$ cat config.mk
export PLATFORM = asap7
export DESIGN_NAME = imem_loader
export DESIGN_NICKNAME = d
export VERILOG_FILES = /design/src/rtl/riscv_loader_pkg.sv /design/src/rtl/imem_loader_byte_word_packer.sv /design/src/rtl/imem_loader.sv
export SDC_FILE = /design/constraint.sdc
export NUM_CORES = 1
export LEC_CHECK = 0
export ABC_AREA = 1
export BUFFER_PORTS_ARGS = -buffer_cell BUFx4_ASAP7_75t_R
export CORE_ASPECT_RATIO = 0.8
export CORE_UTILIZATION = 50
export CORNER = TC
export CTS_CLUSTER_SIZE = 30
export DETAILED_ROUTE_END_ITERATION = 10
export PLACE_DENSITY = 0.77
export SLEW_MARGIN = 0
export SYNTH_ARGS = -nofsm -noshare
export SYNTH_HDL_FRONTEND = slang
export SYNTH_HIERARCHICAL = 1
export SYNTH_MINIMUM_KEEP_SIZE = 0
export SYNTH_SLANG_ARGS = --single-unit
export TNS_END_PERCENT = 100
$ cat constraint.sdc
# times in ps, capacitances in fF
create_clock -name clk -period 510 [get_ports clk]
set_input_delay 102 -clock clk [delete_from_list [all_inputs] [get_ports clk]]
set_output_delay 102 -clock clk [all_outputs]
set_load 0.5 [all_outputs]
$ cat src/rtl/riscv_loader_pkg.sv
// Shared definitions for the instruction-memory loader: widths, framing constants and FSM state codes.
package riscv_loader_pkg;

  localparam int unsigned BYTE_W         = 8;
  localparam int unsigned WORD_W         = 32;
  localparam int unsigned CNT_W          = 16;
  localparam int unsigned BYTES_PER_WORD = 4;
  localparam int unsigned HDR_BYTES      = 2;
  localparam int unsigned STATE_W        = 3;

  typedef logic [STATE_W-1:0] state_t;

  localparam state_t S_IDLE   = 3'd0;
  localparam state_t S_HDR_HI = 3'd1;
  localparam state_t S_HDR_LO = 3'd2;
  localparam state_t S_WORD   = 3'd3;
  localparam state_t S_WRITE  = 3'd4;
  localparam state_t S_DONE   = 3'd5;
  localparam state_t S_ERR    = 3'd6;

endpackage

$ cat src/rtl/imem_loader_byte_word_packer.sv
// Big-endian 8->32 assembler: holds the first three bytes of a word and presents
// the complete word combinationally while its fourth byte is being accepted.
module byte_word_packer
  import riscv_loader_pkg::*;
(
  input  logic              clk,
  input  logic              rst_n,
  input  logic              clear_i,
  input  logic              byte_valid_i,
  input  logic [BYTE_W-1:0] byte_i,
  output logic [WORD_W-1:0] word_next_c,
  output logic              word_valid_c
);

  localparam int unsigned HOLD_W   = WORD_W - BYTE_W;
  localparam int unsigned BCNT_W   = $clog2(BYTES_PER_WORD);
  localparam logic [BCNT_W-1:0] LAST_BYTE = BCNT_W'(BYTES_PER_WORD - 1);

  logic [HOLD_W-1:0] hold_q, hold_d;
  logic [BCNT_W-1:0] cnt_q, cnt_d;

  assign word_next_c  = {hold_q, byte_i};
  assign word_valid_c = byte_valid_i && (cnt_q == LAST_BYTE);

  always_comb begin
    hold_d = hold_q;
    cnt_d  = cnt_q;
    if (clear_i) begin
      hold_d = '0;
      cnt_d  = '0;
    end else if (byte_valid_i) begin
      hold_d = {hold_q[HOLD_W-BYTE_W-1:0], byte_i};
      cnt_d  = word_valid_c ? '0 : cnt_q + BCNT_W'(1);
    end
  end

  always_ff @(posedge clk or negedge rst_n) begin
    if (!rst_n) begin
      hold_q <= '0;
      cnt_q  <= '0;
    end else begin
      hold_q <= hold_d;
      cnt_q  <= cnt_d;
    end
  end

endmodule

$ cat src/rtl/imem_loader.sv
// Boot loader: parses a 16-bit word-count header and a big-endian byte stream,
// writes instruction memory word by word, then releases the processor.
module imem_loader
  import riscv_loader_pkg::*;
#(
  parameter int unsigned IMEM_AW    = 8,
  parameter int unsigned IMEM_DEPTH = 256
) (
  input  logic               clk,
  input  logic               reset,
  input  logic               start,
  input  logic               in_valid,
  input  logic [BYTE_W-1:0]  in_data,
  output logic               in_ready,
  output logic               imem_we,
  output logic [IMEM_AW-1:0] imem_addr,
  output logic [WORD_W-1:0]  imem_wdata,
  output logic               cpu_run,
  output logic               busy,
  output logic               done,
  output logic               err,
  output logic [CNT_W-1:0]   words_loaded
);

  state_t             state_q, state_d;
  logic [CNT_W-1:0]   count_q, count_d;
  logic [CNT_W-1:0]   index_q, index_d;
  logic [CNT_W-1:0]   words_q, words_d;
  logic               in_ready_q, in_ready_d;
  logic               busy_q, busy_d;
  logic               we_q, we_d;
  logic               done_q, done_d;
  logic               err_q, err_d;
  logic [IMEM_AW-1:0] addr_q;
  logic [WORD_W-1:0]  wdata_q;

  logic               xfer_c;
  logic               pk_clear_c;
  logic               word_valid_c;
  logic [WORD_W-1:0]  word_next_c;
  logic [CNT_W-1:0]   hdr_count_c;

  assign xfer_c      = in_valid && in_ready_q;
  assign hdr_count_c = {count_q[CNT_W-1:BYTE_W], in_data};

  byte_word_packer u_packer (
    .clk          (clk),
    .rst_n        (reset),
    .clear_i      (pk_clear_c),
    .byte_valid_i (xfer_c && (state_q == S_WORD)),
    .byte_i       (in_data),
    .word_next_c  (word_next_c),
    .word_valid_c (word_valid_c)
  );

  // Next state; handshake/strobe outputs decode the next state so they align with it.
  always_comb begin
    state_d    = state_q;
    count_d    = count_q;
    index_d    = index_q;
    words_d    = words_q;
    pk_clear_c = 1'b0;
    case (state_q)
      S_IDLE, S_DONE, S_ERR: begin
        if (start) begin
          state_d    = S_HDR_HI;
          words_d    = '0;
          pk_clear_c = 1'b1;
        end
      end
      S_HDR_HI: begin
        if (xfer_c) begin
          count_d = {in_data, count_q[BYTE_W-1:0]};
          state_d = S_HDR_LO;
        end
      end
      S_HDR_LO: begin
        if (xfer_c) begin
          count_d = hdr_count_c;
          if (hdr_count_c == '0) begin
            state_d = S_DONE;
          end else if (hdr_count_c > CNT_W'(IMEM_DEPTH)) begin
            state_d = S_ERR;
          end else begin
            state_d    = S_WORD;
            index_d    = '0;
            pk_clear_c = 1'b1;
          end
        end
      end
      S_WORD: begin
        if (word_valid_c) state_d = S_WRITE;
      end
      S_WRITE: begin
        index_d = index_q + CNT_W'(1);
        words_d = words_q + CNT_W'(1);
        state_d = (index_q + CNT_W'(1) == count_q) ? S_DONE : S_WORD;
      end
      default: state_d = S_IDLE;
    endcase

    in_ready_d = (state_d == S_HDR_HI) || (state_d == S_HDR_LO) || (state_d == S_WORD);
    busy_d     = in_ready_d || (state_d == S_WRITE);
    we_d       = (state_d == S_WRITE);
    done_d     = (state_q == S_DONE);
    err_d      = (state_q == S_ERR);
  end

  always_ff @(posedge clk or negedge reset) begin
    if (!reset) begin
      state_q    <= S_IDLE;
      count_q    <= '0;
      index_q    <= '0;
      words_q    <= '0;
      in_ready_q <= 1'b0;
      busy_q     <= 1'b0;
      we_q       <= 1'b0;
      done_q     <= 1'b0;
      err_q      <= 1'b0;
      addr_q     <= '0;
      wdata_q    <= '0;
    end else begin
      state_q    <= state_d;
      count_q    <= count_d;
      index_q    <= index_d;
      words_q    <= words_d;
      in_ready_q <= in_ready_d;
      busy_q     <= busy_d;
      we_q       <= we_d;
      done_q     <= done_d;
      err_q      <= err_d;
      if (we_d) begin
        addr_q  <= index_q[IMEM_AW-1:0];
        wdata_q <= word_next_c;
      end
    end
  end

  assign in_ready     = in_ready_q;
  assign busy         = busy_q;
  assign imem_we      = we_q;
  assign imem_addr    = addr_q;
  assign imem_wdata   = wdata_q;
  assign done         = done_q;
  assign cpu_run      = done_q;
  assign err          = err_q;
  assign words_loaded = words_q;

endmodule

==> out/results.txt, run 1 <==
Post-DP HPWL - 1260 um
Fin Hold WS - 46.0 ps
placed cell count - 927
cell repeated most along the worst path - AND2x2
largest net degree at the start of global routing - 81
GRT Util Overall - 8.48%
CP Capture Type - register
top cell type's share of synthesized area - 48.2%
htree depth - 4
Cell Rows - 45
diode count - 0
final number of setup-violating endpoints - 0
CP required - 568 ps
Arrival @ worst endpoint - 447 ps
pwr dens - 8160 mW/mm^2
gpl congestion - 0.559
yosys warns - 33
hold_buf cts - 0
Critical Path End - u_packer/hold_q[23]
CP bufs+invs - 2
status - completed
Synth area leaders - DFFASRHQNx1 (48%), INVx1 (6.2%), AO21x1 (6.0%)
Final TNS setup - 0 ps
# Post-CTS Setup Buffers - 0
cell area after synthesis - 96.0 um^2
Max-cap violations - 0
Die Ht - 14.4 um
Final ANT Viol Nets - 0
R2R Setup Slk - 121 ps
RSZ-0062 raised after global routing - no
Clock Skews - 4.67 ps
top sig layer - M5
clk buf depth - 2
Worst-Skew Late Latency - 83 ps
VDD IR max - 3.28 mV
CP max stage delay - 77 ps
die area - 252 um^2
M3 Wirelength - 798 um
Worst path slowest cell - DFFASRHQNx1
WL M2 - 675 um
total CTS buffers - 17
core area - 188 um^2
clock-pin slew on the worst setup and hold paths - 14 ps
final worst slack - 121 ps
M4 wire len - 188 um
FF-to-FF End - u_packer/hold_q[23]
fillers - 964
number of distinct library cells after synthesis - 35
cells along the critical path - INVx1 > NOR2x1 > AND2x2 > AND2x2 > AO21x1 > INVx2 > NAND2x2 > OAI22x1
Via-to-Cell Ratio - 6.53
Post-Layout Cell Count - 959
period utilization - 76.3%
Final nets - 868
cell taking the most area after synthesis - DFFASRHQNx1
#FFs+latches synth - 122
Gate Count Post-Synth - 674
post-synthesis sequential area ratio - 48.2%
Resized cells post-CTS - 0
Initial Util - 51.1%
relative slew slack - 28.0%
vias - 6261
area growth from synthesis to layout - 18.3%
Pwr Total - 0.000926 W
Port Buf Inserts - 73
number of global-route vias before repair - 5742
Crit path depth - 8
Tmin final - 389 ps
critical path class - reg2reg
LEAKAGE - 85.7 nW
total gr overflow - 0
Starting DRT DRC Count - 181
CTS tree - built
cell family with most CP delay - simple AND/OR/NAND/NOR gates
Post-Route WL - 1710 um
f_max - 2.57 GHz
startpoint types - register
share of layout cells above drive strength 1 - 21.1%
Post-route DRC - 0
Slew Limit Fails - 0
Place WS - 103 ps
syn avg cell area - 0.142 um^2
worst r2r src - state_q[2]
Worst-Margin Slew - 230 ps
DRT Pass-1 Iters - 4
first-pass GRT wire length - 2770 um
crit path from - state_q[2]
Worst Reg-to-Reg Cells - 8
Ports - 74
Hold Path Class - in2async
average wire per standard cell - 1.78 um
Clock Tree Root - BUFx4
clock tree sinks - 122
Hold Vio Cnt, Final - 0
die width - 17.5 um
Max FO, Critical Path - 25
[synthesized netlist by cell type, drive strengths merged]
cell / number
AO22: 8
AND2: 15
OAI21: 15
DFFASRHQN: 122
AOI22: 2
OR4: 6
OA21: 7
XNOR2: 4
AND3: 51
NOR3: 8
OAI22: 26
XOR2: 11
OR3: 7
NAND3: 5
NOR2: 64
AO32: 12
TIEHI: 2
AOI21: 14
OR2: 2
NAND2: 47
AO21: 66
INV: 143
BUF: 37
[worst min path at each step]
stage | startpoint | endpoint | slack [ps] | cells after the start
after global routing | in_data[7] | u_packer/hold_q[7] | 46 | 3
after global placement | u_packer/hold_q[22] | u_packer/hold_q[22] | 56 | 1
after floorplan | u_packer/hold_q[16] | u_packer/hold_q[16] | 54 | 1
final | reset | imem_wdata[24] | 46 | 1
after CTS | in_data[7] | u_packer/hold_q[7] | 49 | 3
after detailed placement | u_packer/hold_q[22] | u_packer/hold_q[22] | 57 | 1
[registers in the layout (all words and copies together), names as in the netlist]
signal,flops
imem_addr,8
busy,1
imem_we,1
cpu_run,1
in_ready,1
state_q,3
u_packer/hold_q,24
err,1
words_loaded,16
count_q,16
index_q,16
u_packer/cnt_q,2
imem_wdata,32
[cells in the final DEF (no fill, tap or decap), types with 2 or more instances in the layout]
cell type,synthesis,final
BUFx10,0,18
AND3x1,50,50
OA21x2,7,7
INVx3,1,4
OAI22x1,26,26
OAI21x1,15,15
BUFx8,0,5
INVx2,5,5
AND2x2,12,12
AOI21x1,14,14
NAND2x2,14,14
XOR2x1,2,2
NAND3x1,5,5
NOR3x1,8,8
AO21x1,66,66
AO22x1,8,8
AND2x4,3,3
OR4x1,6,6
BUFx3,2,7
DFFASRHQNx1,122,122
XNOR2x2,4,4
NAND2x1,33,33
INVx1,137,137
AO32x1,12,12
BUFx2,27,4
AOI22x1,2,2
OR3x1,7,7
TIEHIx1,2,122
NOR2x2,13,13
NOR2x1,51,51
BUFx4,0,74
XOR2x2,9,9
[final cells by class]
| cell class | count | area [um^2] | area share (%) |
|---|---|---|---|
| flip-flops and latches | 122 | 46.2 | 40.7 |
| clock buffers | 28 | 4.94 | 4.35 |
| well taps | 90 | 2.62 | 2.31 |
| clock inverters | 4 | 0.321 | 0.282 |
| tie cells | 122 | 5.34 | 4.70 |
| inverters | 143 | 6.36 | 5.60 |
| multi-input cells | 370 | 39.7 | 34.9 |
| repair buffers | 80 | 8.06 | 7.10 |
[where the power goes]
part | switching [W] | total, W | internal, W
Combinational | 0.000172 | 0.000295 | 0.000122
Sequential | 0.0000576 | 0.000322 | 0.000264
Clock | 0.000113 | 0.000309 | 0.000196
[kinds of logic (layout without fill, tap and decap cells)]
family / count (synthesis) / count (layout) / synth area share [%]
simple gates: 205 / 205 / 21.7
buf+inv: 180 / 255 / 10.4
compound gates: 150 / 150 / 17.1
flops: 122 / 122 / 48.2
xor+xnor: 15 / 15 / 2.54
other cells: 2 / 122 / 0.0912
[through the flow]
step                util [%]  cell area, um^2
finish                  60.5              114
global route            60.5              114
CTS                     60.5              114
detailed placement      57.7              108
global placement        57.7              108
floorplan                  -              101
[worst reg2reg max path, delay by kind of cell (launching register included)]
kind                   cells  stage delay (ps)
and+or+nand+nor            4              162
DFF                        1               77
AOI/OAI and AO/OA          2               72
buffers and inverters      2               54
[per-layer routing]
metal  vias to the layer above  global-route usage, %
M7                           -                      0
M6                           0                      0
M5                           0                   2.30
M4                          60                   3.11
M3                         376                   15.4
M2                        3442                   21.2
M1                        2383                      -
No activity file was read; power rests on OpenSTA's default activity.
==> run 2: changes to the inputs <==
--- a/config.mk
+++ b/config.mk
@@ -5,14 +5,14 @@
 export SDC_FILE = /design/constraint.sdc
 export NUM_CORES = 1
 export LEC_CHECK = 0
-export ABC_AREA = 1
+export ABC_AREA = 0
 export BUFFER_PORTS_ARGS = -buffer_cell BUFx4_ASAP7_75t_R
 export CORE_ASPECT_RATIO = 0.8
 export CORE_UTILIZATION = 50
 export CORNER = TC
 export CTS_CLUSTER_SIZE = 30
 export DETAILED_ROUTE_END_ITERATION = 10
-export PLACE_DENSITY = 0.77
+export PLACE_DENSITY = 0.8
 export SLEW_MARGIN = 0
 export SYNTH_ARGS = -nofsm -noshare
 export SYNTH_HDL_FRONTEND = slang
==> constraint.sdc (replaced) <==
# times in ps, capacitances in fF
create_clock -name clk -period 320 [get_ports clk]
set_input_delay 64 -clock clk [delete_from_list [all_inputs] [get_ports clk]]
set_output_delay 64 -clock clk [all_outputs]
set_load 0.5 [all_outputs]
==> run 2 against run 1 <==
- the run now ends with setup timing unresolved
- hold slack worse by 31 ps
- setup slack worse by 140 ps
- count of clock-buffer cells in the layout down 4
- fmax up 16%
- cell area up 4.3%
- via count up 11%
- critical path depth unchanged
- critical path type unchanged
- largest cell class unchanged
==> out/results.txt, run 2 <==
RSZ-0062 raised after global routing - yes
CP Capture Type - register
Post-synth ARST share - 100%
Finished Cell Area - 118 um^2
diode count - 0
Post-Route WL - 1930 um
total gr overflow - 0
multi-input logic area - 37.9 um^2
GRT Util Overall - 9.71%
Sequential Area - 46.2 um^2
CP max stage delay - 63 ps
area growth from synthesis to layout - 27.2%
post-synthesis sequential area ratio - 49.7%
CP required - 381 ps
worst r2r src - index_q[2]
Gate Count Post-Synth - 662
cell taking the most area after synthesis - DFFASRHQNx1
Pwr Total - 0.00171 W
LEAKAGE - 103 nW
Port Buf Inserts - 73
Cell Rows - 44
Max FO, Critical Path - 8
fin util - 65.5%
clock tree sinks - 122
Hold Path Class - in2async
CTS tree - built
yosys warns - 33
status - finished, violations left
Arrival @ worst endpoint - 398 ps
VDD IR max - 5.39 mV
Clock Skews - 9.40 ps
final worst slack - -16.6 ps
clock-pin slew on the worst setup and hold paths - 14 ps
Final ANT Viol Nets - 0
critical path class - reg2reg
Post-route DRC - 0
Slew Limit Fails - 0
FF-to-FF End - busy
Max-cap violations - 0
max reg flops - 32
number of distinct library cells after synthesis - 32
pwr dens - 14500 mW/mm^2
R2R Setup Slk - -17 ps
syn avg cell area - 0.141 um^2
die width - 17.3 um
Synth area leaders - DFFASRHQNx1 (50%), AO21x1 (7.6%), INVx1 (5.6%)
fillers - 886
area post-placement - 112 um^2
top cell type's share of synthesized area - 49.7%
most common flop cell mapped by yosys - DFFASRHQNx1
Final nets - 933
htree depth - 4
number of global-route vias before repair - 6253
Ports - 74
vias - 6921
Worst path slowest cell - OR4x2
Die Ht - 14.2 um
average wire per standard cell - 1.89 um
cell area after synthesis - 93.1 um^2
failing checks - setup timing
final number of setup-violating endpoints - 11
die area - 245 um^2
core area - 181 um^2
Hold Vio Cnt, Final - 0
Via-to-Cell Ratio - 6.79
DRT Pass-1 Iters - 4
period utilization - 105%
top cells by count, synth - DFFASRHQNx1 (122), INVx1 (119), AO21x1 (81), AND3x1 (59), BUFx2 (40)
most frequent cells in the layout - DFFASRHQNx1 (122), TIEHIx1 (122), INVx1 (115)
#FFs+latches synth - 122
cells along the critical path - OR4x2 > BUFx3 > OR4x1 > XNOR2x2 > OA211x2 > AND5x2 > AO31x2 > OAI21x1
Initial Util - 51.5%
share of layout cells above drive strength 1 - 33.4%
Post-DP HPWL - 1390 um
gpl congestion - 0.573
Worst Reg-to-Reg Cells - 8
top-count cell post-synth - DFFASRHQNx1
Clock Tree Root - BUFx4
Worst-Margin Slew - 112 ps
Worst-Skew Late Latency - 87 ps
f_max - 2.97 GHz
startpoint types - register
relative slew slack - 65.1%
Tmin final - 337 ps
clk buf depth - 2
first-pass GRT wire length - 3060 um
largest net degree at the start of global routing - 38
total CTS buffers - 17
Starting DRT DRC Count - 183
## run 2: final cells by class
| cell class | count | area share (%) |
|---|---|---|
| tie cells | 122 | 4.51 |
| clock inverters | 5 | 0.345 |
| repair inverters | 1 | 0.0615 |
| well taps | 88 | 2.17 |
| inverters | 120 | 4.67 |
| clock buffers | 24 | 3.84 |
| repair buffers | 163 | 13.4 |
| flip-flops and latches | 122 | 39.0 |
| multi-input cells | 374 | 32.0 |
## run 2: how the worst max path moves through the flow
stage	end	cells past startpoint	from	slack (ps)
floorplan	words_loaded[15]	7	words_loaded[2]	-66
global placement	words_loaded[15]	7	words_loaded[3]	-25
detailed placement	words_loaded[15]	7	words_loaded[0]	-29
CTS	busy	8	index_q[3]	-15
global route	busy	8	index_q[2]	-20
finish	busy	8	index_q[2]	-17
## run 2: timing repair
item / in CTS / in global routing
pin swaps: 6 / 8
endpoints found under the hold margin: 16 / 1
endpoints found under the setup margin: 48 / 46
hold buffers: 1 / 1
gates resized for setup: 8 / 12
setup buffers: 2 / 8
cloned: 0 / 4
## run 2: kinds of logic after synthesis
group           count (synthesis)  synth area share [%]
other cells                     2                0.0940
fa+ha+maj                       1                 0.141
xor+xnor                       25                  4.31
compound gates                164                  18.0
buf+inv                       164                  9.93
flops                         122                  49.7
simple gates                  184                  17.9
## run 2: layer usage
metal	vias up	wire, um	GRT usage (%)
M1	2570	-	-
M2	3803	734	24.2
M3	500	894	18.1
M4	48	264	3.42
M5	0	37	1.99
M6	0	0	0
M7	-	0	0
## run 2: worst max-delay path: cells and delay by family, from the launching register on
family | cells | cell delay (ps)
AOI/OAI and AO/OA | 3 | 73
xor gates and xnor gates | 1 | 27
buffers and inverters | 1 | 27
DFF | 1 | 62
and+or+nand+nor | 3 | 124
## run 2: metrics by stage
step                      hold WS (ps)  setup TNS [ps]  cells  setup WS (ps)
final                             15.3           -66.8   1019          -16.6
after floorplan                   42.8            -317    782          -66.3
after global placement            69.8            -557    975          -24.8
after CTS                         4.66           -58.7   1007          -15.3
after detailed placement          70.0            -892    975          -29.4
after global routing              14.2            -220   1019          -19.8
## run 2: report_power, final
group / internal [W] / leakage, nW / switching (W)
clock network: 0.000295 / 7.13 / 0.000182
logic: 0.000358 / 77.7 / 0.000330
registers: 0.000467 / 18.2 / 0.0000814
==> run 3: changes to the inputs <==
--- a/config.mk
+++ b/config.mk
@@ -10,6 +10,7 @@
 export CORE_ASPECT_RATIO = 0.8
 export CORE_UTILIZATION = 50
 export CORNER = TC
+export CTS_BUF_LIST = BUFx4_ASAP7_75t_R BUFx8_ASAP7_75t_R
 export CTS_CLUSTER_SIZE = 30
 export DETAILED_ROUTE_END_ITERATION = 10
 export PLACE_DENSITY = 0.8
==> run 3 against run 2 <==
- the flow still finishes with violations (setup timing)
- hold slack got worse by 4.9 ps
- combinational power about the same
- clock skew decreased by 2.4 ps
- largest power group unchanged
- critical path depth unchanged
- core utilization decreased by 0.47 points
- global-route usage decreased by 0.084 points
==> out/results.txt, run 3 (same netlist as run 2, synthesis figures left out) <==
Initial Util - 51.5%
f_max - 2.98 GHz
max reg flops - 32
share of layout cells above drive strength 1 - 33.4%
first-pass GRT wire length - 3030 um
Post-route DRC - 0
clock-pin slew on the worst setup and hold paths - 15 ps
CP Capture Type - register
Final nets - 932
average wire per standard cell - 1.87 um
DRT Pass-1 Iters - 4
pwr dens - 13900 mW/mm^2
failing checks - setup timing
Worst-Skew Late Latency - 80 ps
gpl congestion - 0.573
die area - 245 um^2
Switch Pwr - 0.000581 W
Tmin final - 336 ps
Max FO, Critical Path - 8
CP required - 376 ps
final worst slack - -16.0 ps
diode count - 0
clock tree sinks - 122
Hold Vio Cnt, Final - 0
fillers - 899
total gr overflow - 0
area post-placement - 112 um^2
Final ANT Viol Nets - 0
Arrival @ worst endpoint - 392 ps
period utilization - 105%
switching part of the total power - 35.6%
vias - 6874
Pwr Total - 0.00163 W
area growth from synthesis to layout - 26.3%
Logic pwr share - 42.0%
worst r2r src - index_q[2]
number of global-route vias before repair - 6207
Post-DP HPWL - 1390 um
Hold Path Class - in2async
Ports - 74
Slew Limit Fails - 0
Clock Skews - 7.03 ps
Finished Cell Area - 118 um^2
Place WS - -29.4 ps
GRT Util Overall - 9.62%
final number of setup-violating endpoints - 5
Port Buf Inserts - 73
Post-Layout Cell Count - 1018
die width - 17.3 um
Fin Hold WS - 10.4 ps
largest net degree at the start of global routing - 38
Worst Reg-to-Reg Cells - 8
Worst-Margin Slew - 109 ps
most frequent cells in the layout - DFFASRHQNx1 (122), TIEHIx1 (122), INVx1 (114)
RSZ-0062 raised after global routing - yes
LEAKAGE - 101 nW
placed cell count - 975
Pint - 0.00105 W
Cell Rows - 44
sequential share of power - 33.5%
Max-cap violations - 0
Clock Tree Root - BUFx4
clock power share - 24.5%
core area - 181 um^2
Die Ht - 14.2 um
status - finished, violations left
htree depth - 4
Post-Route WL - 1900 um
VDD IR max - 5.02 mV
startpoint types - register
clk buf depth - 2
total CTS buffers - 17
CTS tree - built
relative slew slack - 65.8%
critical path class - reg2reg
Via-to-Cell Ratio - 6.75
Starting DRT DRC Count - 214
crit path from - index_q[2]
-- run 3: changes by cell type in the layout (fill, tap and decap cells not counted), moves of 2 or more --
cell / delta
BUFx8: +16
BUFx2: -2
INVx2: +3
BUFx10: -18
-- run 3: layout make-up --
class / instances / area [um^2] / area share (%)
sequential: 122 / 46.2 / 39.3
multi-input combinational: 374 / 37.9 / 32.2
timing repair buffer: 162 / 15.7 / 13.4
inverter: 120 / 5.54 / 4.71
tie: 122 / 5.34 / 4.54
clock buffer: 22 / 3.70 / 3.15
tap: 88 / 2.57 / 2.18
clock inverter: 7 / 0.525 / 0.446
timing repair inverter: 1 / 0.0729 / 0.0620
-- run 3: critical path, stage by stage, from the launching register on --
cell and delay (ps):
DFFASRHQNx1 61, OR4x2 63, BUFx3 27, OR4x1 34, XNOR2x2 27, OA211x2 35, AND5x2 27, AO31x2 24
OAI21x1 14
-- run 3: power by group through the flow --
| stage | registers (W) | logic, W | clock network (W) |
|---|---|---|---|
| final | 0.000547 | 0.000687 | 0.000400 |
| after global routing | 0.000553 | 0.000719 | 0.000419 |
| after CTS | 0.000548 | 0.000672 | 0.000402 |
| after detailed placement | 0.000556 | 0.000664 | 0 |
| after global placement | 0.000554 | 0.000655 | 0 |
| after floorplan | 0.000544 | 0.000534 | 0 |
-- run 3: final timing paths --
check                            endpoint  slack, ps
max in group asynchronous  imem_wdata[18]        213
min in group clk               count_q[2]         36
setup / recovery                     busy        -16
hold / removal             imem_wdata[13]         10
hold reg to reg            imem_wdata[28]         69
setup reg to reg                     busy        -16
-- run 3: stage by stage --
step                      util, %  TNS, ps
after floorplan                 -     -317
after global placement       61.7     -557
after detailed placement     61.7     -892
after CTS                    64.3    -61.0
after global routing         65.0     -171
final                        65.0    -54.6
-- run 3: per-layer routing --
layer | track usage [%] | wire length (um) | vias to the layer above
M7 | 0 | 0 | -
M6 | 0 | 0 | 0
M5 | 2.04 | 36 | 0
M4 | 3.56 | 257 | 41
M3 | 17.7 | 884 | 483
M2 | 24.1 | 725 | 3782
M1 | - | - | 2568
-- run 3: timing repair --
action,CTS,global route
hold endpoints to repair,6,0
setup buffers,2,9
hold buffers,1,0
pin swaps,6,6
gates cloned,0,3
gates resized for setup,7,11
setup endpoints to repair,47,46
